## config.mk

```make
export PLATFORM = ihp-sg13g2
export DESIGN_NAME = wb_ahb_bridge_flat
export DESIGN_NICKNAME = d
export VERILOG_FILES = /design/src/rtl/airi5c_ahb_pkg.sv /design/src/rtl/wb_ahb_bridge_if.sv /design/src/rtl/wb_ahb_bridge_sel_decode.sv /design/src/rtl/wb_ahb_bridge.sv /design/src/flat_wrapper.sv
export SDC_FILE = /design/constraint.sdc
export NUM_CORES = 1
export LEC_CHECK = 0
export BUFFER_PORTS_ARGS = -buffer_cell sg13g2_buf_1
export CORE_MARGIN = 20
export CORE_UTILIZATION = 45
export DETAILED_ROUTE_END_ITERATION = 8
export GPL_TIMING_DRIVEN = 0
export MAX_ROUTING_LAYER = Metal4
export PLACE_DENSITY = 0.76
export SYNTH_ARGS = -nofsm -noshare
export SYNTH_HDL_FRONTEND = slang
export SYNTH_HIERARCHICAL = 1
export SYNTH_SLANG_ARGS = --single-unit
export TNS_END_PERCENT = 50
```

## constraint.sdc

```tcl
create_clock -name clk -period 1.2 [get_ports clk]
set_input_delay 0 -clock clk [delete_from_list [all_inputs] [get_ports clk]]
set_output_delay 0 -clock clk [all_outputs]
set_load 0.05 [all_outputs]
```

## src/rtl/airi5c_ahb_pkg.sv

```systemverilog
// Shared AHB-Lite encodings and bridge types for the AIRISC memory fabric.
package airi5c_ahb_pkg;

    localparam logic [1:0] HTRANS_IDLE     = 2'b00;
    localparam logic [1:0] HTRANS_NONSEQ   = 2'b10;

    localparam logic [2:0] HSIZE_BYTE      = 3'b000;
    localparam logic [2:0] HSIZE_HALF      = 3'b001;
    localparam logic [2:0] HSIZE_WORD      = 3'b010;

    localparam logic [2:0] HBURST_SINGLE   = 3'b000;
    localparam logic [3:0] HPROT_DATA_PRIV = 4'b0011;

    typedef enum logic [1:0] {
        ST_IDLE = 2'd0,
        ST_ADDR = 2'd1,
        ST_DATA = 2'd2,
        ST_ACK  = 2'd3
    } bridge_state_t;

    // Result of decoding a Wishbone byte-lane select.
    typedef struct packed {
        logic       legal;
        logic [2:0] hsize;
        logic [1:0] offset;
    } lane_t;

endpackage

```

## src/rtl/wb_ahb_bridge_if.sv

```systemverilog
// Bus bundles for the bridge: Wishbone-classic and AHB-Lite single-transfer.
interface wb_if;
    logic        wbs_cyc_i;
    logic        wbs_stb_i;
    logic        wbs_we_i;
    logic [3:0]  wbs_sel_i;
    logic [31:0] wbs_adr_i;
    logic [31:0] wbs_dat_i;
    logic        wbs_ack_o;
    logic [31:0] wbs_dat_o;

    modport master (
        output wbs_cyc_i, wbs_stb_i, wbs_we_i, wbs_sel_i, wbs_adr_i, wbs_dat_i,
        input  wbs_ack_o, wbs_dat_o
    );

    modport slave (
        input  wbs_cyc_i, wbs_stb_i, wbs_we_i, wbs_sel_i, wbs_adr_i, wbs_dat_i,
        output wbs_ack_o, wbs_dat_o
    );
endinterface

interface ahb_if;
    logic [31:0] haddr;
    logic        hwrite;
    logic [2:0]  hsize;
    logic [2:0]  hburst;
    logic        hmastlock;
    logic [3:0]  hprot;
    logic [1:0]  htrans;
    logic [31:0] hwdata;
    logic [31:0] hrdata;
    logic        hready;
    logic        hresp;

    modport master (
        output haddr, hwrite, hsize, hburst, hmastlock, hprot, htrans, hwdata,
        input  hrdata, hready, hresp
    );

    modport slave (
        input  haddr, hwrite, hsize, hburst, hmastlock, hprot, htrans, hwdata,
        output hrdata, hready, hresp
    );
endinterface

```

## src/rtl/wb_ahb_bridge_sel_decode.sv

```systemverilog
// Maps a Wishbone byte-lane select onto AHB size and low address bits.
module wb_ahb_sel_decode
    import airi5c_ahb_pkg::*;
(
    input  logic [3:0] sel,
    output lane_t      lane
);

    // Only naturally aligned byte/half/word patterns are legal.
    always_comb begin
        lane = '{legal: 1'b0, hsize: HSIZE_WORD, offset: 2'd0};
        case (sel)
            4'b1111: lane = '{legal: 1'b1, hsize: HSIZE_WORD, offset: 2'd0};
            4'b0011: lane = '{legal: 1'b1, hsize: HSIZE_HALF, offset: 2'd0};
            4'b1100: lane = '{legal: 1'b1, hsize: HSIZE_HALF, offset: 2'd2};
            4'b0001: lane = '{legal: 1'b1, hsize: HSIZE_BYTE, offset: 2'd0};
            4'b0010: lane = '{legal: 1'b1, hsize: HSIZE_BYTE, offset: 2'd1};
            4'b0100: lane = '{legal: 1'b1, hsize: HSIZE_BYTE, offset: 2'd2};
            4'b1000: lane = '{legal: 1'b1, hsize: HSIZE_BYTE, offset: 2'd3};
            default: lane = '{legal: 1'b0, hsize: HSIZE_WORD, offset: 2'd0};
        endcase
    end

endmodule

```

## src/rtl/wb_ahb_bridge.sv

```systemverilog
// Wishbone-classic slave to AHB-Lite single-transfer master, one transfer in flight.
module wb_ahb_bridge
    import airi5c_ahb_pkg::*;
#(
    parameter logic [31:0] ADDR_MASK = 32'h00FF_FFFF,
    parameter int unsigned TIMEOUT   = 256
) (
    input  logic  clk,
    input  logic  nreset,
    wb_if.slave   wb,
    ahb_if.master ahb,
    output logic  err_o,
    input  logic  err_clr_i
);

    localparam int unsigned CW = $clog2(TIMEOUT + 1);

    bridge_state_t state_q, state_d;
    logic          ack_q, ack_d;
    logic [31:0]   rdat_q, rdat_d;
    logic [31:0]   haddr_q, haddr_d;
    logic          hwrite_q, hwrite_d;
    logic [2:0]    hsize_q, hsize_d;
    logic [1:0]    htrans_q, htrans_d;
    logic [31:0]   hwdata_q, hwdata_d;
    logic [31:0]   wdat_q, wdat_d;
    logic          err_q, err_d;
    logic          abort_q, abort_d;
    logic [CW-1:0] tcnt_q, tcnt_d;

    lane_t lane;
    logic  req;
    logic  aborted;
    logic  expired;
    logic  err_set;

    wb_ahb_sel_decode u_sel_decode (
        .sel  (wb.wbs_sel_i),
        .lane (lane)
    );

    assign req     = wb.wbs_cyc_i & wb.wbs_stb_i;
    assign aborted = abort_q | ~req;
    assign expired = (tcnt_q == CW'(TIMEOUT - 1));

    assign wb.wbs_ack_o  = ack_q;
    assign wb.wbs_dat_o  = rdat_q;
    assign ahb.haddr     = haddr_q;
    assign ahb.hwrite    = hwrite_q;
    assign ahb.hsize     = hsize_q;
    assign ahb.hburst    = HBURST_SINGLE;
    assign ahb.hmastlock = 1'b0;
    assign ahb.hprot     = HPROT_DATA_PRIV;
    assign ahb.htrans    = htrans_q;
    assign ahb.hwdata    = hwdata_q;
    assign err_o         = err_q;

    // State and output registers.
    always_ff @(posedge clk or negedge nreset) begin
        if (!nreset) begin
            state_q  <= ST_IDLE;
            ack_q    <= 1'b0;
            rdat_q   <= '0;
            haddr_q  <= '0;
            hwrite_q <= 1'b0;
            hsize_q  <= HSIZE_WORD;
            htrans_q <= HTRANS_IDLE;
            hwdata_q <= '0;
            wdat_q   <= '0;
            err_q    <= 1'b0;
            abort_q  <= 1'b0;
            tcnt_q   <= '0;
        end else begin
            state_q  <= state_d;
            ack_q    <= ack_d;
            rdat_q   <= rdat_d;
            haddr_q  <= haddr_d;
            hwrite_q <= hwrite_d;
            hsize_q  <= hsize_d;
            htrans_q <= htrans_d;
            hwdata_q <= hwdata_d;
            wdat_q   <= wdat_d;
            err_q    <= err_d;
            abort_q  <= abort_d;
            tcnt_q   <= tcnt_d;
        end
    end

    // Next-state and registered-output logic for the transfer sequencer.
    always_comb begin
        state_d  = state_q;
        ack_d    = ack_q;
        rdat_d   = rdat_q;
        haddr_d  = haddr_q;
        hwrite_d = hwrite_q;
        hsize_d  = hsize_q;
        htrans_d = htrans_q;
        hwdata_d = hwdata_q;
        wdat_d   = wdat_q;
        abort_d  = abort_q;
        tcnt_d   = tcnt_q;
        err_set  = 1'b0;

        case (state_q)
            ST_IDLE: begin
                abort_d = 1'b0;
                tcnt_d  = '0;
                if (req && !ack_q) begin
                    if (lane.legal) begin
                        haddr_d  = (wb.wbs_adr_i & ADDR_MASK & ~32'h3) | {30'd0, lane.offset};
                        hwrite_d = wb.wbs_we_i;
                        hsize_d  = lane.hsize;
                        wdat_d   = wb.wbs_dat_i;
                        htrans_d = HTRANS_NONSEQ;
                        state_d  = ST_ADDR;
                    end else begin
                        ack_d   = 1'b1;
                        rdat_d  = '0;
                        err_set = 1'b1;
                        state_d = ST_ACK;
                    end
                end
            end

            // A dropped cyc/stb is remembered; the AHB side still runs to completion
            // and only the Wishbone ack is withheld.
            ST_ADDR, ST_DATA: begin
                if (!req) abort_d = 1'b1;
                if (ahb.hready) begin
                    if (state_q == ST_ADDR) begin
                        htrans_d = HTRANS_IDLE;
                        hwdata_d = wdat_q;
                        state_d  = ST_DATA;
                    end else begin
                        tcnt_d = '0;
                        if (ahb.hresp) err_set = 1'b1;
                        if (aborted) begin
                            state_d = ST_IDLE;
                        end else begin
                            rdat_d  = ahb.hresp ? 32'h0 : ahb.hrdata;
                            ack_d   = 1'b1;
                            state_d = ST_ACK;
                        end
                    end
                end else if (expired) begin
                    htrans_d = HTRANS_IDLE;
                    tcnt_d   = '0;
                    err_set  = 1'b1;
                    if (aborted) begin
                        state_d = ST_IDLE;
                    end else begin
                        rdat_d  = '0;
                        ack_d   = 1'b1;
                        state_d = ST_ACK;
                    end
                end else begin
                    tcnt_d = tcnt_q + 1'b1;
                end
            end

            ST_ACK: begin
                ack_d   = 1'b0;
                state_d = ST_IDLE;
            end

            default: begin
                ack_d    = 1'b0;
                htrans_d = HTRANS_IDLE;
                state_d  = ST_IDLE;
            end
        endcase

        err_d = err_set ? 1'b1 : (err_clr_i ? 1'b0 : err_q);
    end

endmodule
```

## src/flat_wrapper.sv

```systemverilog
// flat-port wrapper written by rule: the top's interface ports become plain ports
module wb_ahb_bridge_flat import airi5c_ahb_pkg::*;
#(
    parameter logic [31:0] ADDR_MASK = 32'h00FF_FFFF,
    parameter int unsigned TIMEOUT   = 256
)
  (clk, nreset, err_o, err_clr_i, wb_wbs_cyc_i, wb_wbs_stb_i, wb_wbs_we_i, wb_wbs_sel_i, wb_wbs_adr_i, wb_wbs_dat_i, wb_wbs_ack_o, wb_wbs_dat_o, ahb_haddr, ahb_hwrite, ahb_hsize, ahb_hburst, ahb_hmastlock, ahb_hprot, ahb_htrans, ahb_hwdata, ahb_hrdata, ahb_hready, ahb_hresp);
  wb_if wb_i ();
  ahb_if ahb_i ();
  input  logic clk;
  input  logic nreset;
  output logic err_o;
  input  logic err_clr_i;
  input wire logic [$bits(wb_i.wbs_cyc_i)-1:0] wb_wbs_cyc_i;
  input wire logic [$bits(wb_i.wbs_stb_i)-1:0] wb_wbs_stb_i;
  input wire logic [$bits(wb_i.wbs_we_i)-1:0] wb_wbs_we_i;
  input wire logic [$bits(wb_i.wbs_sel_i)-1:0] wb_wbs_sel_i;
  input wire logic [$bits(wb_i.wbs_adr_i)-1:0] wb_wbs_adr_i;
  input wire logic [$bits(wb_i.wbs_dat_i)-1:0] wb_wbs_dat_i;
  output wire logic [$bits(wb_i.wbs_ack_o)-1:0] wb_wbs_ack_o;
  output wire logic [$bits(wb_i.wbs_dat_o)-1:0] wb_wbs_dat_o;
  output wire logic [$bits(ahb_i.haddr)-1:0] ahb_haddr;
  output wire logic [$bits(ahb_i.hwrite)-1:0] ahb_hwrite;
  output wire logic [$bits(ahb_i.hsize)-1:0] ahb_hsize;
  output wire logic [$bits(ahb_i.hburst)-1:0] ahb_hburst;
  output wire logic [$bits(ahb_i.hmastlock)-1:0] ahb_hmastlock;
  output wire logic [$bits(ahb_i.hprot)-1:0] ahb_hprot;
  output wire logic [$bits(ahb_i.htrans)-1:0] ahb_htrans;
  output wire logic [$bits(ahb_i.hwdata)-1:0] ahb_hwdata;
  input wire logic [$bits(ahb_i.hrdata)-1:0] ahb_hrdata;
  input wire logic [$bits(ahb_i.hready)-1:0] ahb_hready;
  input wire logic [$bits(ahb_i.hresp)-1:0] ahb_hresp;
  assign wb_i.wbs_cyc_i = wb_wbs_cyc_i;
  assign wb_i.wbs_stb_i = wb_wbs_stb_i;
  assign wb_i.wbs_we_i = wb_wbs_we_i;
  assign wb_i.wbs_sel_i = wb_wbs_sel_i;
  assign wb_i.wbs_adr_i = wb_wbs_adr_i;
  assign wb_i.wbs_dat_i = wb_wbs_dat_i;
  assign wb_wbs_ack_o = wb_i.wbs_ack_o;
  assign wb_wbs_dat_o = wb_i.wbs_dat_o;
  assign ahb_haddr = ahb_i.haddr;
  assign ahb_hwrite = ahb_i.hwrite;
  assign ahb_hsize = ahb_i.hsize;
  assign ahb_hburst = ahb_i.hburst;
  assign ahb_hmastlock = ahb_i.hmastlock;
  assign ahb_hprot = ahb_i.hprot;
  assign ahb_htrans = ahb_i.htrans;
  assign ahb_hwdata = ahb_i.hwdata;
  assign ahb_i.hrdata = ahb_hrdata;
  assign ahb_i.hready = ahb_hready;
  assign ahb_i.hresp = ahb_hresp;
  wb_ahb_bridge #(.ADDR_MASK(ADDR_MASK), .TIMEOUT(TIMEOUT)) u_core (.clk(clk), .nreset(nreset), .wb(wb_i), .ahb(ahb_i), .err_o(err_o), .err_clr_i(err_clr_i));
endmodule
```

## ihp-sg13g2_excerpts/config.mk

```make
# From ihp-sg13g2/config.mk (excerpt)
# The design's config.mk overrides what is set with ?=.
export DONT_USE_CELLS += \
sg13g2_lgcp_1 \
sg13g2_sighold \
sg13g2_slgcp_1 \
sg13g2_dfrbp_2
export MIN_ROUTING_LAYER    ?= Metal2
export MAX_ROUTING_LAYER    ?= Metal5
```

## ihp-sg13g2_excerpts/tech.lef

```lef
# From ihp-sg13g2/lef/sg13g2_tech.lef (excerpt)
LAYER Metal2
  TYPE ROUTING ;
  DIRECTION VERTICAL ;
  PITCH 0.48 ;
  WIDTH 0.20 ;
END Metal2
LAYER Metal3
  TYPE ROUTING ;
  DIRECTION HORIZONTAL ;
  PITCH 0.42 ;
  WIDTH 0.20 ;
END Metal3
LAYER Metal4
  TYPE ROUTING ;
  DIRECTION VERTICAL ;
  PITCH 0.48 ;
  WIDTH 0.20 ;
END Metal4
LAYER Metal5
  TYPE ROUTING ;
  DIRECTION HORIZONTAL ;
  PITCH 0.42 ;
  WIDTH 0.20 ;
END Metal5
# From ihp-sg13g2/lef/sg13g2_stdcell.lef (excerpt)
SITE CoreSite
  CLASS CORE ;
  SIZE 0.48 BY 3.78 ;
END CoreSite
```

## ihp-sg13g2_excerpts/setRC.tcl

```tcl
# From ihp-sg13g2/setRC.tcl (excerpt)
# kohm/um and pF/um, for estimates until the routed wires are extracted.
set_layer_rc -layer Metal2 -resistance 2.53519E-03 -capacitance 1.69121E-04
set_layer_rc -layer Metal3 -resistance 1.54329E-03 -capacitance 1.82832E-04
set_layer_rc -layer Metal4 -resistance 6.31424E-04 -capacitance 1.66454E-04
set_layer_rc -layer Metal5 -resistance 6.84051E-04 -capacitance 8.57431E-05
set_wire_rc -signal -resistance 2.07259E-03 -capacitance 1.73072E-04
set_wire_rc -clock -resistance 2.48603E-03 -capacitance 1.44812E-04
```

## ihp-sg13g2_excerpts/cells.lib

```liberty
/* Excerpt of the cell library that the flow read, with its values unchanged. Cells: for some kinds
   of gate, the type with the most total area after synthesis (run 1). Some cells of the worst setup
   path after synthesis (run 1) are included. Delay tables are given for some arcs of that path, cut
   to the rows and columns near its slews and loads. Where several tables fit an arc's edges, the
   slowest sets its delay; tables that set no delay on this path are left out. Other cells,
   attributes and tables are omitted. */
/* ihp-sg13g2/lib/sg13g2_stdcell_typ_1p20V_25C.lib */
library (sg13g2_stdcell_typ_1p20V_25C) {
  delay_model : table_lookup;
  capacitive_load_unit (1,pf);
  leakage_power_unit : "1pW";
  time_unit : "1ns";
  voltage_unit : "1V";
  nom_temperature : 25;
  nom_voltage : 1.2;
  operating_conditions (sg13g2_stdcell_typ_1p20V_25C) {
    process : 1;
    temperature : 25;
    voltage : 1.2;
  }
  lu_table_template (TIMING_DELAY_7x7ds1) {
    variable_1 : input_net_transition;
    variable_2 : total_output_net_capacitance;
  }
  cell (sg13g2_a21o_1) {
    area : 12.7008;
    cell_leakage_power : 158.296;
    pin (X) {
      direction : "output";
      function : "((A1*A2)+B1)";
      max_capacitance : 0.3;
      timing () {
        related_pin : "A2";
        timing_sense : positive_unate;
        timing_type : combinational;
        when : "!B1";
        cell_fall (TIMING_DELAY_7x7ds1) {
          index_1 ("0.0186, 0.0966, 0.174");
          index_2 ("0.001, 0.0234");
          values ( \
            "0.100553, 0.165033", \
            "0.131804, 0.196942", \
            "0.153553, 0.220067" \
          );
        }
      }
    }
    pin (A1) {
      direction : "input";
      capacitance : 0.00271758;
      rise_capacitance : 0.00270998;
      fall_capacitance : 0.00272519;
    }
    pin (A2) {
      direction : "input";
      capacitance : 0.00280734;
      rise_capacitance : 0.00285139;
      fall_capacitance : 0.00276328;
    }
    pin (B1) {
      direction : "input";
      capacitance : 0.00263163;
      rise_capacitance : 0.00269596;
      fall_capacitance : 0.00256731;
    }
  }
  cell (sg13g2_a22oi_1) {
    area : 10.8486;
    pin (Y) {
      direction : "output";
      function : "!((A1*A2)+(B1*B2))";
      max_capacitance : 0.3;
      timing () {
        related_pin : "A2";
        timing_sense : negative_unate;
        timing_type : combinational;
        when : "(A1 * B1)";
        cell_rise (TIMING_DELAY_7x7ds1) {
          index_1 ("0.0186, 0.0966");
          index_2 ("0.001, 0.0234, 0.039");
          values ( \
            "0.0613914, 0.19217, 0.281642", \
            "0.0914372, 0.225951, 0.315976" \
          );
        }
      }
    }
    pin (A1) {
      direction : "input";
      capacitance : 0.00310361;
      rise_capacitance : 0.00308057;
      fall_capacitance : 0.00312665;
    }
    pin (A2) {
      direction : "input";
      capacitance : 0.00309569;
      rise_capacitance : 0.00314706;
      fall_capacitance : 0.00304433;
    }
    pin (B1) {
      direction : "input";
      capacitance : 0.00303787;
      rise_capacitance : 0.00317505;
      fall_capacitance : 0.0029007;
    }
    pin (B2) {
      direction : "input";
      capacitance : 0.00301539;
      rise_capacitance : 0.00307879;
      fall_capacitance : 0.002952;
    }
  }
  cell (sg13g2_buf_4) {
    area : 14.5152;
    pin (X) {
      direction : "output";
      function : "A";
      max_capacitance : 1.2;
      timing () {
        related_pin : "A";
        timing_sense : positive_unate;
        timing_type : combinational;
        cell_fall (TIMING_DELAY_7x7ds1) {
          index_1 ("0.0186, 0.0966");
          index_2 ("0.001, 0.0936, 0.156");
          values ( \
            "0.0624446, 0.126646, 0.162059", \
            "0.0998451, 0.165055, 0.200625" \
          );
        }
      }
    }
    pin (A) {
      direction : "input";
      capacitance : 0.00370215;
      rise_capacitance : 0.0038592;
      fall_capacitance : 0.00354511;
    }
  }
  cell (sg13g2_buf_8) {
    area : 23.5872;
    pin (X) {
      direction : "output";
      function : "A";
      max_capacitance : 2.4;
      timing () {
        related_pin : "A";
        timing_sense : positive_unate;
        timing_type : combinational;
        cell_fall (TIMING_DELAY_7x7ds1) {
          index_1 ("0.0186, 0.0966");
          index_2 ("0.001, 0.1872");
          values ( \
            "0.0630408, 0.128584", \
            "0.100198, 0.166951" \
          );
        }
      }
    }
    pin (A) {
      direction : "input";
      capacitance : 0.00856578;
      rise_capacitance : 0.00870885;
      fall_capacitance : 0.00842272;
    }
  }
  cell (sg13g2_dfrbpq_1) {
    area : 48.9888;
    cell_leakage_power : 510.516;
    pin (Q) {
      direction : "output";
      function : "IQ";
      max_capacitance : 0.3;
      timing () {
        related_pin : "CLK";
        timing_sense : non_unate;
        timing_type : rising_edge;
        cell_rise (TIMING_DELAY_7x7ds1) {
          index_1 ("0.0186, 0.0966, 0.174");
          index_2 ("0.001, 0.0234");
          values ( \
            "0.156312, 0.221556", \
            "0.193883, 0.259702", \
            "0.219552, 0.28525" \
          );
        }
      }
    }
    pin (CLK) {
      direction : "input";
      capacitance : 0.00276968;
      rise_capacitance : 0.00296935;
      fall_capacitance : 0.00253673;
    }
    pin (D) {
      direction : "input";
      capacitance : 0.00141962;
      rise_capacitance : 0.00140953;
      fall_capacitance : 0.00142972;
    }
    pin (RESET_B) {
      direction : "input";
      capacitance : 0.00508666;
      rise_capacitance : 0.00509659;
      fall_capacitance : 0.00507838;
    }
    ff (IQ,IQN) {
      clear : "RESET_B'";
      clocked_on : "CLK";
      next_state : "D";
    }
  }
  cell (sg13g2_mux2_1) {
    area : 18.144;
    cell_leakage_power : 246.339;
    pin (X) {
      direction : "output";
      function : "(!S*A0)+(S*A1)";
      max_capacitance : 0.3;
    }
    pin (A0) {
      direction : "input";
      capacitance : 0.00278055;
      rise_capacitance : 0.00282301;
      fall_capacitance : 0.00273808;
    }
    pin (A1) {
      direction : "input";
      capacitance : 0.00288461;
      rise_capacitance : 0.0029269;
      fall_capacitance : 0.00284232;
    }
    pin (S) {
      direction : "input";
      capacitance : 0.00505031;
      rise_capacitance : 0.00509659;
      fall_capacitance : 0.00500403;
    }
  }
  cell (sg13g2_nand3_1) {
    area : 9.072;
    pin (Y) {
      direction : "output";
      function : "!(A*B*C)";
      max_capacitance : 0.3;
      timing () {
        related_pin : "C";
        timing_sense : negative_unate;
        timing_type : combinational;
        cell_fall (TIMING_DELAY_7x7ds1) {
          index_1 ("0.0966, 0.174");
          index_2 ("0.001, 0.0234, 0.039");
          values ( \
            "0.0828929, 0.223763, 0.317191", \
            "0.099889, 0.250183, 0.344842" \
          );
        }
      }
    }
    pin (A) {
      direction : "input";
      capacitance : 0.00287977;
      rise_capacitance : 0.00291574;
      fall_capacitance : 0.0028438;
    }
    pin (B) {
      direction : "input";
      capacitance : 0.00300949;
      rise_capacitance : 0.00311491;
      fall_capacitance : 0.00290407;
    }
    pin (C) {
      direction : "input";
      capacitance : 0.00297917;
      rise_capacitance : 0.00310025;
      fall_capacitance : 0.00285809;
    }
  }
  cell (sg13g2_or4_1) {
    area : 14.5152;
    pin (X) {
      direction : "output";
      function : "(A+B+C+D)";
      max_capacitance : 0.3;
      timing () {
        related_pin : "C";
        timing_sense : positive_unate;
        timing_type : combinational;
        cell_fall (TIMING_DELAY_7x7ds1) {
          index_1 ("0.0186, 0.0966");
          index_2 ("0.001, 0.0234");
          values ( \
            "0.166238, 0.252877", \
            "0.191865, 0.279143" \
          );
        }
      }
    }
    pin (A) {
      direction : "input";
      capacitance : 0.00258785;
      rise_capacitance : 0.00260102;
      fall_capacitance : 0.00257468;
    }
    pin (B) {
      direction : "input";
      capacitance : 0.00249715;
      rise_capacitance : 0.00253225;
      fall_capacitance : 0.00246206;
    }
    pin (C) {
      direction : "input";
      capacitance : 0.00246439;
      rise_capacitance : 0.00251537;
      fall_capacitance : 0.00241342;
    }
    pin (D) {
      direction : "input";
      capacitance : 0.00238229;
      rise_capacitance : 0.00248657;
      fall_capacitance : 0.00227801;
    }
  }
}
```

After elaboration in Yosys (flattened, before gate mapping):

Index checks and enable logic that the tools add are counted.

* add/subtract/negate cells: 1
* equality and inequality tests: 19
* multiplexer cells: 45
* bitwise operators: 4
* reductions and logical operators: 14

Operator list (number)
* two-way mux 32 bit: 8
* one-hot mux 32 bit (2 select lines): 1
* one-hot mux 6 bit (7 select lines): 1
* two-way mux 9 bit: 3
* bitwise OR 24 x 2 -> 24 bit: 1
* two-way mux 2 bit: 11
* one-hot mux 9 bit (2 select lines): 1
* two-way mux 1 bit: 15
* == test 4 bit (second input constant): 3
* adder 9 x 1 -> 9 bit (second input constant): 1
* == test 9 x 8 -> 1 bit (second input constant): 1
* == test 4 x 2 -> 1 bit (second input constant): 2
* != test 2 bit (second input constant): 3
* != test 3 x 2 -> 1 bit (second input constant): 2
* one-hot mux 2 bit (3 select lines): 1
* AND reduction 2 bit: 3
* AND reduction 3 bit: 2
* AND reduction 6 bit: 1
* AND reduction 5 bit: 1
* == test 2 bit (second input constant): 2
* == test 4 x 1 -> 1 bit (second input constant): 1
* == test 4 x 3 -> 1 bit (second input constant): 1
* != test 2 x 1 -> 1 bit (second input constant): 2
* one-hot mux 1 bit (2 select lines): 2
* 13 further kinds: 14

* register bits after elaboration: 148
* bits of input ports: 108
* output and inout port bits: 112
* word-level logic and storage cells: 95

Logic depth before layout (Yosys ltp):

Gate-level depths: netlist (run 1).

* word-level depth: 7
* depth in mapped cells: 10

Hierarchy:

The synthesis (run 1) kept the hierarchy.

By module, submodules not included
* wb_ahb_bridge: instances 1, cells an instance 476, area each 10866.2 µm², sequential area each 6809.4 µm²
* wb_ahb_sel_decode: instances 1, cells an instance 16, area each 143.3 µm², sequential area each 0.0 µm²

Worst setup path after synthesis (run 1):

No wires, ideal clock.

* path type: reg-to-reg
* start point: register u_core.tcnt_q[0]
* end point: register u_core.rdat_q[0] (netlist: u_core/wb.wbs_dat_o[0])
* setup time: 0.119 ns
* arrival: 1.154 ns
* slack: -0.073 ns
* stages on the path, launching flop included: 10
* path buffers: 4
* period minus slack after synthesis: 1.273 ns
* cells stage by stage: dfrbpq_1 buf_8 nand3_1 buf_2 or4_1 a22oi_1 nand3_1 buf_4 buf_8 a21o_1

* longest elaborated chain between the ends: 3

Ends and longest elaborated chain
* start, declared: line wb_ahb_bridge.sv:29 `logic [CW-1:0] tcnt_q, tcnt_d;`
* start signal, assigned: line wb_ahb_bridge.sv:85 `tcnt_q <= tcnt_d;`
* == test 9 x 8 -> 1 bit: line wb_ahb_bridge.sv:44 `assign expired = (tcnt_q == CW'(TIMEOUT - 1));`
* != test 3 x 2 -> 1 bit (no source line)
* AND reduction 6 bit (no source line)
* end signal, assigned: line wb_ahb_bridge.sv:76 `rdat_q <= rdat_d;`
* end, declared: line wb_ahb_bridge.sv:20 `logic [31:0] rdat_q, rdat_d;`

No other way between the ends.
A chain may end at the register's enable or synchronous reset.

Final worst setup path (run 1):

* start point: register u_core.tcnt_q[3]
* end point: register u_core.rdat_q[19] (netlist: u_core/wb.wbs_dat_o[19])

The elaborated chain is that of the path after synthesis.

The excerpt's cells in the synthesized netlist (run 1):

Instances and area
* dfrbpq_1: number 139, area of all instances 6809.4 µm²
* mux2_1: number 92, area of all instances 1669.2 µm²
* a21o_1: number 38, area of all instances 482.6 µm²
* nand3_1: number 14, area of all instances 127.0 µm²
* buf_8: number 4, area of all instances 94.3 µm²
* or4_1: number 5, area of all instances 72.6 µm²
* a22oi_1: number 6, area of all instances 65.1 µm²
* buf_4: number 2, area of all instances 29.0 µm²
* other types (22): number 192, area of all instances 1660.2 µm²
* all cells: number 492, area of all instances 11009.6 µm²

Worst setup path after synthesis (run 1), arc by arc:

No wires, ideal clock.

* path type: reg-to-reg
* clock arrival at the launching flip-flop: 0.0000 ns

Arc by arc
* dfrbpq_1: timing arc CLK -> Q, edges rise -> rise, input transition 0.0000 ns, fanout 1, output load 0.0087 pF, cell delay 0.1698 ns
* buf_8: timing arc A -> X, edges rise -> rise, input transition 0.0467 ns, fanout 9, output load 0.0280 pF, cell delay 0.0802 ns
* nand3_1: timing arc B -> Y, edges rise -> fall, input transition 0.0286 ns, fanout 1, output load 0.0026 pF, cell delay 0.0663 ns
* buf_2: timing arc A -> X, edges fall -> fall, input transition 0.0568 ns, fanout 6, output load 0.0163 pF, cell delay 0.0996 ns
* or4_1: timing arc C -> X, edges fall -> fall, input transition 0.0389 ns, fanout 2, output load 0.0058 pF, cell delay 0.1915 ns
* a22oi_1: timing arc A2 -> Y, edges fall -> rise, input transition 0.0511 ns, fanout 4, output load 0.0128 pF, cell delay 0.1435 ns
* nand3_1: timing arc C -> Y, edges rise -> fall, input transition 0.1465 ns, fanout 1, output load 0.0036 pF, cell delay 0.1106 ns
* buf_4: timing arc A -> X, edges fall -> fall, input transition 0.0637 ns, fanout 5, output load 0.0308 pF, cell delay 0.1049 ns
* buf_8: timing arc A -> X, edges fall -> fall, input transition 0.0393 ns, fanout 10, output load 0.0276 pF, cell delay 0.0823 ns
* a21o_1: timing arc A2 -> X, edges fall -> fall, input transition 0.0266 ns, fanout 1, output load 0.0014 pF, cell delay 0.1050 ns

* arrival: 1.1536 ns
* data required time: 1.0806 ns
* slack: -0.0730 ns

==> metrics.md, run 1 <==
| Metric | Value |
|---|---|
| Cts bufs inserted | `49` |
| Core region area | `23590 um2` |
| Routed length on Metal2 | `17890 um` |
| TritonCTS clock tree | `done` |
| Filler cells | `883` |
| Routed WL per cell | `34.85 um` |
| Largest net degree at the start of global routing | `17` |
| Maximum root-to-sink buffer count | `3` |
| Syn avg cell area | `22.38 um2` |
| Worst setup SP type | `flop` |
| Failing checks | `max-fanout violations, negative setup slack` |
| Design area | `17280 um2` |
| Share of cells above drive strength 1 | `13.06%` |
| Vias per cell | `5.999` |
| CP delay by family, top | `simple AND/OR/NAND/NOR gates` |
| Final core utilization | `73.25%` |
| Post-DRT Antenna Nets | `0` |
| Row count | `40` |
| CP Cell Sequence | `buf_8 > nand3_1 > or4_1 > a22oi_1 > nand3_1 > buf_8 > buf_16 > buf_1 > buf_2 > a21o_1` |
| Status | `finished with violations` |
| Clock Skew | `0.02345 ns` |
| Cells after synthesis | `492` |
| Pre-CTS setup slack | `-0.5663 ns` |
| Gr usage total | `15.15%` |
| Reg clk slew, reported paths | `0.03 ns` |
| Remaining DRCs | `0` |
| Vias | `5651` |
| Worst stage delay on the critical path | `0.23 ns` |
| # Max-Cap Violations | `0` |
| DRT iter0 DRCs | `478` |
| Final worst path period need | `1.505 ns` |
| Yosys cell types | `30` |
| Hpwl dp | `20030 um` |
| Post-DP Area | `12860 um2` |
| Slew headroom | `88.67%` |
| Critical Path RT | `1.47 ns` |
| Area grow syn2layout | `56.92%` |
| Crit Path Class | `reg -> reg` |
| Number of global-route vias before repair | `5794` |
| Cell area power density | `1221 nW/um2` |
| CP max FO | `8` |
| Final #Nets | `1041` |
| Clk sinks | `139` |
| Total die area | `38580 um2` |
| Final Hold Viols | `0` |
| RSZ-0062 raised after global routing | `true` |
| Placer Congestion | `0.7441` |
| Worst path slowest cell | `or4_1` |
| Port bufs | `192` |
| Pins over their fanout limit | `1` |
| Initial antenna violation count | `0` |
| F_max | `664.2 MHz` |
| FF+latch count, synth | `139` |
| Detailed Route WL | `32830 um` |
| Max VDD drop | `13480 uV` |
| Yosys synthesis warning count | `5` |
| Grt total ovfl | `0` |
| Worst path bufs/invs | `5` |
| Final setup viols | `73` |
| Metal3 WL | `12930 um` |
| Die Wd | `196.4 um` |
| Tightest Pin Transition | `0.2840 ns` |
| Initial core utilization | `46.68%` |
| Num tapcells | `0` |
| H-tree depth | `5` |
| Insertion delay to the later sink of the worst-skew pair | `0.38 ns` |
| Root Buffer | `buf_8` |
| Critical Path AT | `1.77 ns` |
| Die Y | `196.4 um` |
| Cell area after synthesis | `11010 um2` |
| Metal4 WL | `2004 um` |
| Pins Over Slew Limit | `0` |
| Diode count | `0` |
| PnR worst setup slack | `-0.3055 ns` |
| CP Capture Type | `flop` |
| Worst Hold Class | `in -> reg` |
| Seq/Total Area, Yosys | `61.85%` |
| DR pass1 iterations | `5` |
| Crit share post-route | `125.5%` |
| Static leakage | `592.4 nW` |
| IO Count | `220` |
| Global-route wire length before repair | `46820 um` |
[cell families (layout without fill, tap and decap cells)]
group / Yosys count / count (layout) / share of synthesized area [%]
other: 3 / 18 / 0.1978
DFF: 139 / 139 / 61.85
AOI/OAI and AO/OA: 69 / 69 / 7.084
buffers and inverters: 60 / 495 / 4.796
muxes: 92 / 92 / 15.16
xor gates and xnor gates: 1 / 1 / 0.1318
and+or+nand+nor: 128 / 128 / 10.78
[synth_stat cells, drive strengths merged]
master / instances / area (um2)
dfrbpq: 139 / 6809
or3: 1 / 12.70
o21ai: 13 / 117.9
or4: 5 / 72.58
a221oi: 1 / 14.52
a21oi: 11 / 99.79
nor2b: 6 / 54.43
tiehi: 1 / 7.258
nand4: 7 / 76.20
buf: 51 / 479.0
nor2: 15 / 112.5
xnor2: 1 / 14.52
inv: 9 / 48.99
nor4: 5 / 65.32
and3: 4 / 50.80
and2: 34 / 308.4
a21o: 38 / 482.6
a22oi: 6 / 65.09
tielo: 2 / 14.52
mux2: 92 / 1669
nand3b: 1 / 12.70
nand2b: 10 / 90.72
nand3: 14 / 127.0
nand2: 18 / 130.6
nor3: 8 / 72.58
[flip-flops by register name, indices dropped and copies added, names as in the netlist, 2 cells and up]
signal and flops:
u_core/ahb.hsize 3, u_core/state_q 2, u_core/ahb.hwdata 32, u_core/tcnt_q 9, u_core/ahb.haddr 24, u_core/wb.wbs_dat_o 32, u_core/wdat_q 32
[stage by stage]
step | std cells | power [mW] | hold WS [ns] | TNS (ns)
floorplan | 507 | 12.65 | 0.09701 | -0.9612
global placement | 699 | 13.89 | 0.1897 | -315.09
detailed placement | 747 | 14.11 | 0.1898 | -54.00
CTS | 932 | 20.70 | 0.01522 | -7.537
global route | 942 | 21.78 | 0.07818 | -12.87
finish | 942 | 21.09 | 0.04888 | -9.617
[per-layer routing]
metal   part of all wire [%]  vias to the layer above  global-route usage [%]
Metal1                     -                     2687                       -
Metal2                    54                     2702                   28.86
Metal3                    39                      262                   15.60
Metal4                   6.1                        0                  0.8604
Metal5                     0                        -                       -
[power by group]
part	internal [mW]	switching [mW]	total, mW
logic	2.46	3.56	6.02
registers	8.61	0.690	9.30
clock network	3.98	1.80	5.78
total	15.0	6.04	21.1
[timing repair]
action | CTS | global route
hold buffers | 96 | 1
pin swaps | 19 | 12
resized for setup | 91 | 31
hold endpoints to repair | 91 | 1
setup endpoints to repair | 133 | 129
setup buffers | 31 | 22
[worst paths after layout]
kind                            slack (ns)                start  depth (start not counted)                       to
worst min register to register        0.30  u_core/ahb.hsize[1]                          2      u_core/ahb.hsize[1]
worst min-delay path                  0.05      wb_wbs_sel_i[2]                          5      u_core/ahb.hsize[1]
min in group asynchronous             0.09               nreset                          2   u_core/wb.wbs_dat_o[4]
max in group asynchronous             0.49               nreset                          4  u_core/wb.wbs_dat_o[29]
worst max-delay path                 -0.31     u_core/tcnt_q[3]                         10  u_core/wb.wbs_dat_o[19]
worst max register to register       -0.31     u_core/tcnt_q[3]                         10  u_core/wb.wbs_dat_o[19]
[worst register-to-register path, stage by stage (launching register included)]
cell      delay (ns)
dfrbpq_2        0.20
buf_8           0.08
nand3_1         0.10
or4_1           0.23
a22oi_1         0.15
nand3_1         0.17
buf_8           0.14
buf_16          0.08
buf_1           0.07
buf_2           0.08
a21o_1          0.11
[layout make-up]
type	count	area, um2	share of cell area [%]
clock inverters	11	59.88	0.3466
inverters	9	48.99	0.2836
clock buffers	49	1504	8.706
plain buffers	48	780.2	4.516
multi-input cells	290	3716	21.51
tie cells	18	130.6	0.7561
repair buffers	378	4217	24.41
flip-flops and latches	139	6820	39.48
[cell usage in the layout (no fill, tap or decap), types with 2 or more instances in the layout]
cell type / count
nand2b_1: 8
nor2_1: 10
buf_4: 7
nor2_2: 5
and3_1: 3
buf_8: 47
o21ai_1: 13
and2_1: 33
nor4_1: 2
a21oi_1: 10
buf_16: 35
inv_1: 20
dfrbpq_1: 133
or4_1: 5
a21o_1: 38
nand2_2: 3
nor3_1: 8
nand4_1: 7
buf_1: 277
mux2_1: 92
tielo: 16
nand2_1: 15
nor2b_1: 6
a22oi_1: 6
nand3_1: 14
buf_2: 12
nor4_2: 3
nand2b_2: 2
dlygate4sd3_1: 97
dfrbpq_2: 6
tiehi: 2
(Power assumes the default switching activity.)
==> run 2, diff against run 1 <==
--- a/config.mk
+++ b/config.mk
@@ -5,13 +5,15 @@
 export SDC_FILE = /design/constraint.sdc
 export NUM_CORES = 1
 export LEC_CHECK = 0
-export BUFFER_PORTS_ARGS = -buffer_cell sg13g2_buf_1
+export BUFFER_PORTS_ARGS = -buffer_cell sg13g2_buf_2
 export CORE_MARGIN = 20
 export CORE_UTILIZATION = 45
 export DETAILED_ROUTE_END_ITERATION = 8
 export GPL_TIMING_DRIVEN = 0
 export MAX_ROUTING_LAYER = Metal4
 export PLACE_DENSITY = 0.76
+export RECOVER_POWER = 50
+export SKIP_CTS_REPAIR_TIMING = 1
 export SYNTH_ARGS = -nofsm -noshare
 export SYNTH_HDL_FRONTEND = slang
 export SYNTH_HIERARCHICAL = 1
==> run 2 against run 1 <==
The flow still finishes with violations (max-fanout violations, negative setup slack). Largest power group unchanged. Wire length is 2.7% lower. First-iteration DRC count is 27% lower. Combinational power is 3% higher. Power is 0.40% higher. Fmax is 1.4% lower. Global-route usage is 2.9 points lower. Sequential power is 0.5% lower. Clock skew is 0.0077 ns lower. Non-clock buffer count is 7 lower. Setup slack worse by 0.021 ns. Via count is 1.6% lower. Core utilization is 0.59 points higher.
==> metrics.md, run 2 (synthesis gave the netlist of run 1 again) <==
| Metric | Value |
|---|---|
| Status | `finished with violations (unchanged)` |
| Failing checks | `max-fanout violations, negative setup slack (unchanged)` |
| TritonCTS clock tree | `done (unchanged)` |
| Reg clk slew, reported paths | `0.03 ns (about the same)` |
| Diode count | `0 (unchanged)` |
| H-tree depth | `5 (unchanged)` |
| Placed Cells | `747 (unchanged)` |
| Vias per cell | `5.949 (was 5.999)` |
| Area of the multi-input gates | `3683 um2 (was 3716 um2)` |
| Gr usage total | `12.26% (was 15.15%)` |
| Worst stage delay on the critical path | `0.23 ns (about the same)` |
| Commonest cells after routing, fill and taps aside | `buf_2, dfrbpq_1, dlygate4sd3_1 (was buf_1, dfrbpq_1, dlygate4sd3_1)` |
| Metal4 Usage GRT | `0% (was 0.8604%)` |
| Worst Hold End | `u_core/ahb.hsize[1] (unchanged)` |
| HP Start | `wb_wbs_sel_i[3] (was wb_wbs_sel_i[2])` |
| Remaining DRCs | `0 (unchanged)` |
| Metal2 Track Usage GR | `22.29% (was 28.86%)` |
| Share of cells above drive strength 1 | `31.02% (was 13.06%)` |
| Row count | `40 (unchanged)` |
| Static leakage | `591.1 nW (was 592.4 nW)` |
| Final core utilization | `73.84% (was 73.25%)` |
| Grt total ovfl | `0 (unchanged)` |
| F_max | `655.1 MHz (was 664.2 MHz)` |
| CP Cell Sequence | `buf_8 > nand3_1 > buf_2 > or4_1 > a22oi_1 > nand3_1 > buf_8 > buf_8 > buf_8 > a21o_1 (was buf_8 > nand3_1 > or4_1 > a22oi_1 > nand3_1 > buf_8 > buf_16 > buf_1 > buf_2 > a21o_1)` |
| Die Wd | `196.4 um (unchanged)` |
| Worst Hold Class | `in -> reg (unchanged)` |
| Crit share post-route | `127.2% (was 125.5%)` |
| Core region area | `23590 um2 (unchanged)` |
| Hold path cells | `5 (unchanged)` |
| Grt peak-use layer | `Metal2 (unchanged)` |
| Reg-to-reg slack, setup | `-0.33 ns (was -0.31 ns)` |
| Final Hold Viols | `0 (unchanged)` |
| Area grow syn2layout | `58.19% (was 56.92%)` |
| Total die area | `38580 um2 (unchanged)` |
| Final #Nets | `1034 (was 1041)` |
| Detailed Route WL | `31960 um (was 32830 um)` |
| Worst path bufs/invs | `5 (unchanged)` |
| Clk sinks | `139 (unchanged)` |
| FF-to-FF End | `u_core/wb.wbs_dat_o[13] (was u_core/wb.wbs_dat_o[19])` |
| Cts bufs inserted | `49 (unchanged)` |
| Worst path slowest cell | `or4_1 (unchanged)` |
| R2R Path Start | `u_core/tcnt_q[0] (was u_core/tcnt_q[3])` |
| Largest net degree at the start of global routing | `17 (unchanged)` |
| CP Launch Point | `u_core/tcnt_q[0] (was u_core/tcnt_q[3])` |
| CP dominant cell by count | `buf_8` |
| Max VDD drop | `11800 uV (was 13480 uV)` |
| Number of global-route vias before repair | `5144 (was 5794)` |
| Final setup viols | `119 (was 73)` |
| Maximum root-to-sink buffer count | `3 (unchanged)` |
| Global-route wire length before repair | `38580 um (was 46820 um)` |
| IO Count | `220 (unchanged)` |
| Post-DRT Antenna Nets | `0 (unchanged)` |
| Pins Over Slew Limit | `0 (unchanged)` |
| CP max FO | `8 (unchanged)` |
| Placer Congestion | `0.7461 (was 0.7441)` |
| DRT iter0 DRCs | `351 (was 478)` |
| Routed WL per cell | `34.18 um (was 34.85 um)` |
| Initial antenna violation count | `0 (unchanged)` |
| PnR worst setup slack | `-0.3265 ns (was -0.3055 ns)` |
| Root Buffer | `buf_8 (unchanged)` |
| Tightest Pin Transition | `0.2786 ns (was 0.2840 ns)` |
| Final worst path period need | `1.527 ns (was 1.505 ns)` |
| R2R cell count | `10 (unchanged)` |
| Critical Path AT | `1.78 ns (was 1.77 ns)` |
| # Max-Cap Violations | `0 (unchanged)` |
| Vias | `5562 (was 5651)` |
| Hpwl dp | `20010 um (was 20030 um)` |
| RSZ-0062 raised after global routing | `true (unchanged)` |
| Metal3 Resource Use GR | `14.00% (was 15.60%)` |
| DR pass1 iterations | `4 (was 5)` |
| Die Y | `196.4 um (unchanged)` |
| Post-Layout Cell Count | `935 (was 942)` |
| CP delay by family, top | `buffers and inverters (was simple AND/OR/NAND/NOR gates)` |
| Cell area power density | `1216 nW/um2 (was 1221 nW/um2)` |
| Slew headroom | `88.89% (was 88.67%)` |
| Commonest non-fill, non-tap cell in the layout | `buf_2 (was buf_1)` |
| Storage element area | `6813 um2 (was 6820 um2)` |
| Crit Path Class | `reg -> reg (unchanged)` |
| Insertion delay to the later sink of the worst-skew pair | `0.37 ns (was 0.38 ns)` |
| Initial core utilization | `46.68% (unchanged)` |
| Clock Skew | `0.01571 ns (was 0.02345 ns)` |
| Critical path depth | `10 (unchanged)` |
| Filler cells | `875 (was 883)` |
| Port bufs | `192 (unchanged)` |
| Pwr Total | `21.18 mW (was 21.09 mW)` |
| Critical Path RT | `1.45 ns (was 1.47 ns)` |
| Worst setup SP type | `flop (unchanged)` |
| Pins over their fanout limit | `1 (unchanged)` |
| Num tapcells | `0 (unchanged)` |
| CP Capture Type | `flop (unchanged)` |
## run 2: cell count changes in the layout (fill, tap and decap cells not counted), moves of 2 or more
cell	change
nand2b_1	+2
nand2_2	-2
dfrbpq_2	-4
buf_2	+185
buf_4	-4
nand2_1	+2
buf_1	-186
buf_16	-2
nand2b_2	-2
dfrbpq_1	+4
## run 2: report_power, final
group,total (mW),switching (mW),internal (mW)
Sequential,9.25,0.651,8.60
Combinational,6.18,3.51,2.67
Clock,5.74,1.77,3.98
## run 2: worst reg2reg max path, stage delays in order (launching register included)
cell	delay, ns
dfrbpq_2	0.19
buf_8	0.07
nand3_1	0.07
buf_2	0.10
or4_1	0.23
a22oi_1	0.17
nand3_1	0.16
buf_8	0.13
buf_8	0.08
buf_8	0.08
a21o_1	0.12
## run 2: worst max path at each step
stage | slack (ns) | to
3_3_place_gp | -0.66 | u_core/ahb.haddr[4]
6_report | -0.33 | u_core/wb.wbs_dat_o[13]
2_1_floorplan | -0.03 | u_core/wb.wbs_dat_o[0]
5_1_grt | -0.43 | u_core/wb.wbs_dat_o[17]
4_1_cts | -0.62 | u_core/wb.wbs_dat_o[17]
3_5_place_dp | -0.57 | u_core/wb.wbs_dat_o[17]
## run 2: per-stage QoR
| stage | setup TNS (ns) | hold WS [ns] | area (um2) | setup WS [ns] |
|---|---|---|---|---|
| 2_1_floorplan | -0.9612 | 0.09701 | 11120 | -0.03204 |
| 3_3_place_gp | -109.24 | 0.1900 | 12860 | -0.6580 |
| 3_5_place_dp | -54.26 | 0.1903 | 13210 | -0.5745 |
| 4_1_cts | -57.58 | -0.2068 | 14770 | -0.6215 |
| 5_1_grt | -24.99 | 0.03293 | 17420 | -0.4340 |
| 6_report | -17.54 | 0.02097 | 17420 | -0.3265 |
## run 2: layout make-up
class	count	area share [%]
flip-flops and latches	139	39.12
repair buffers	370	25.45
clock buffers	49	8.636
tie cells	18	0.7501
multi-input cells	290	21.15
plain buffers	49	4.271
clock inverters	11	0.3438
inverters	9	0.2813
## run 2: per-layer routing
metal	part of all wire (%)	routed length, um
Metal5	0	0
Metal4	4.7	1516
Metal3	40	12850
Metal2	55	17590
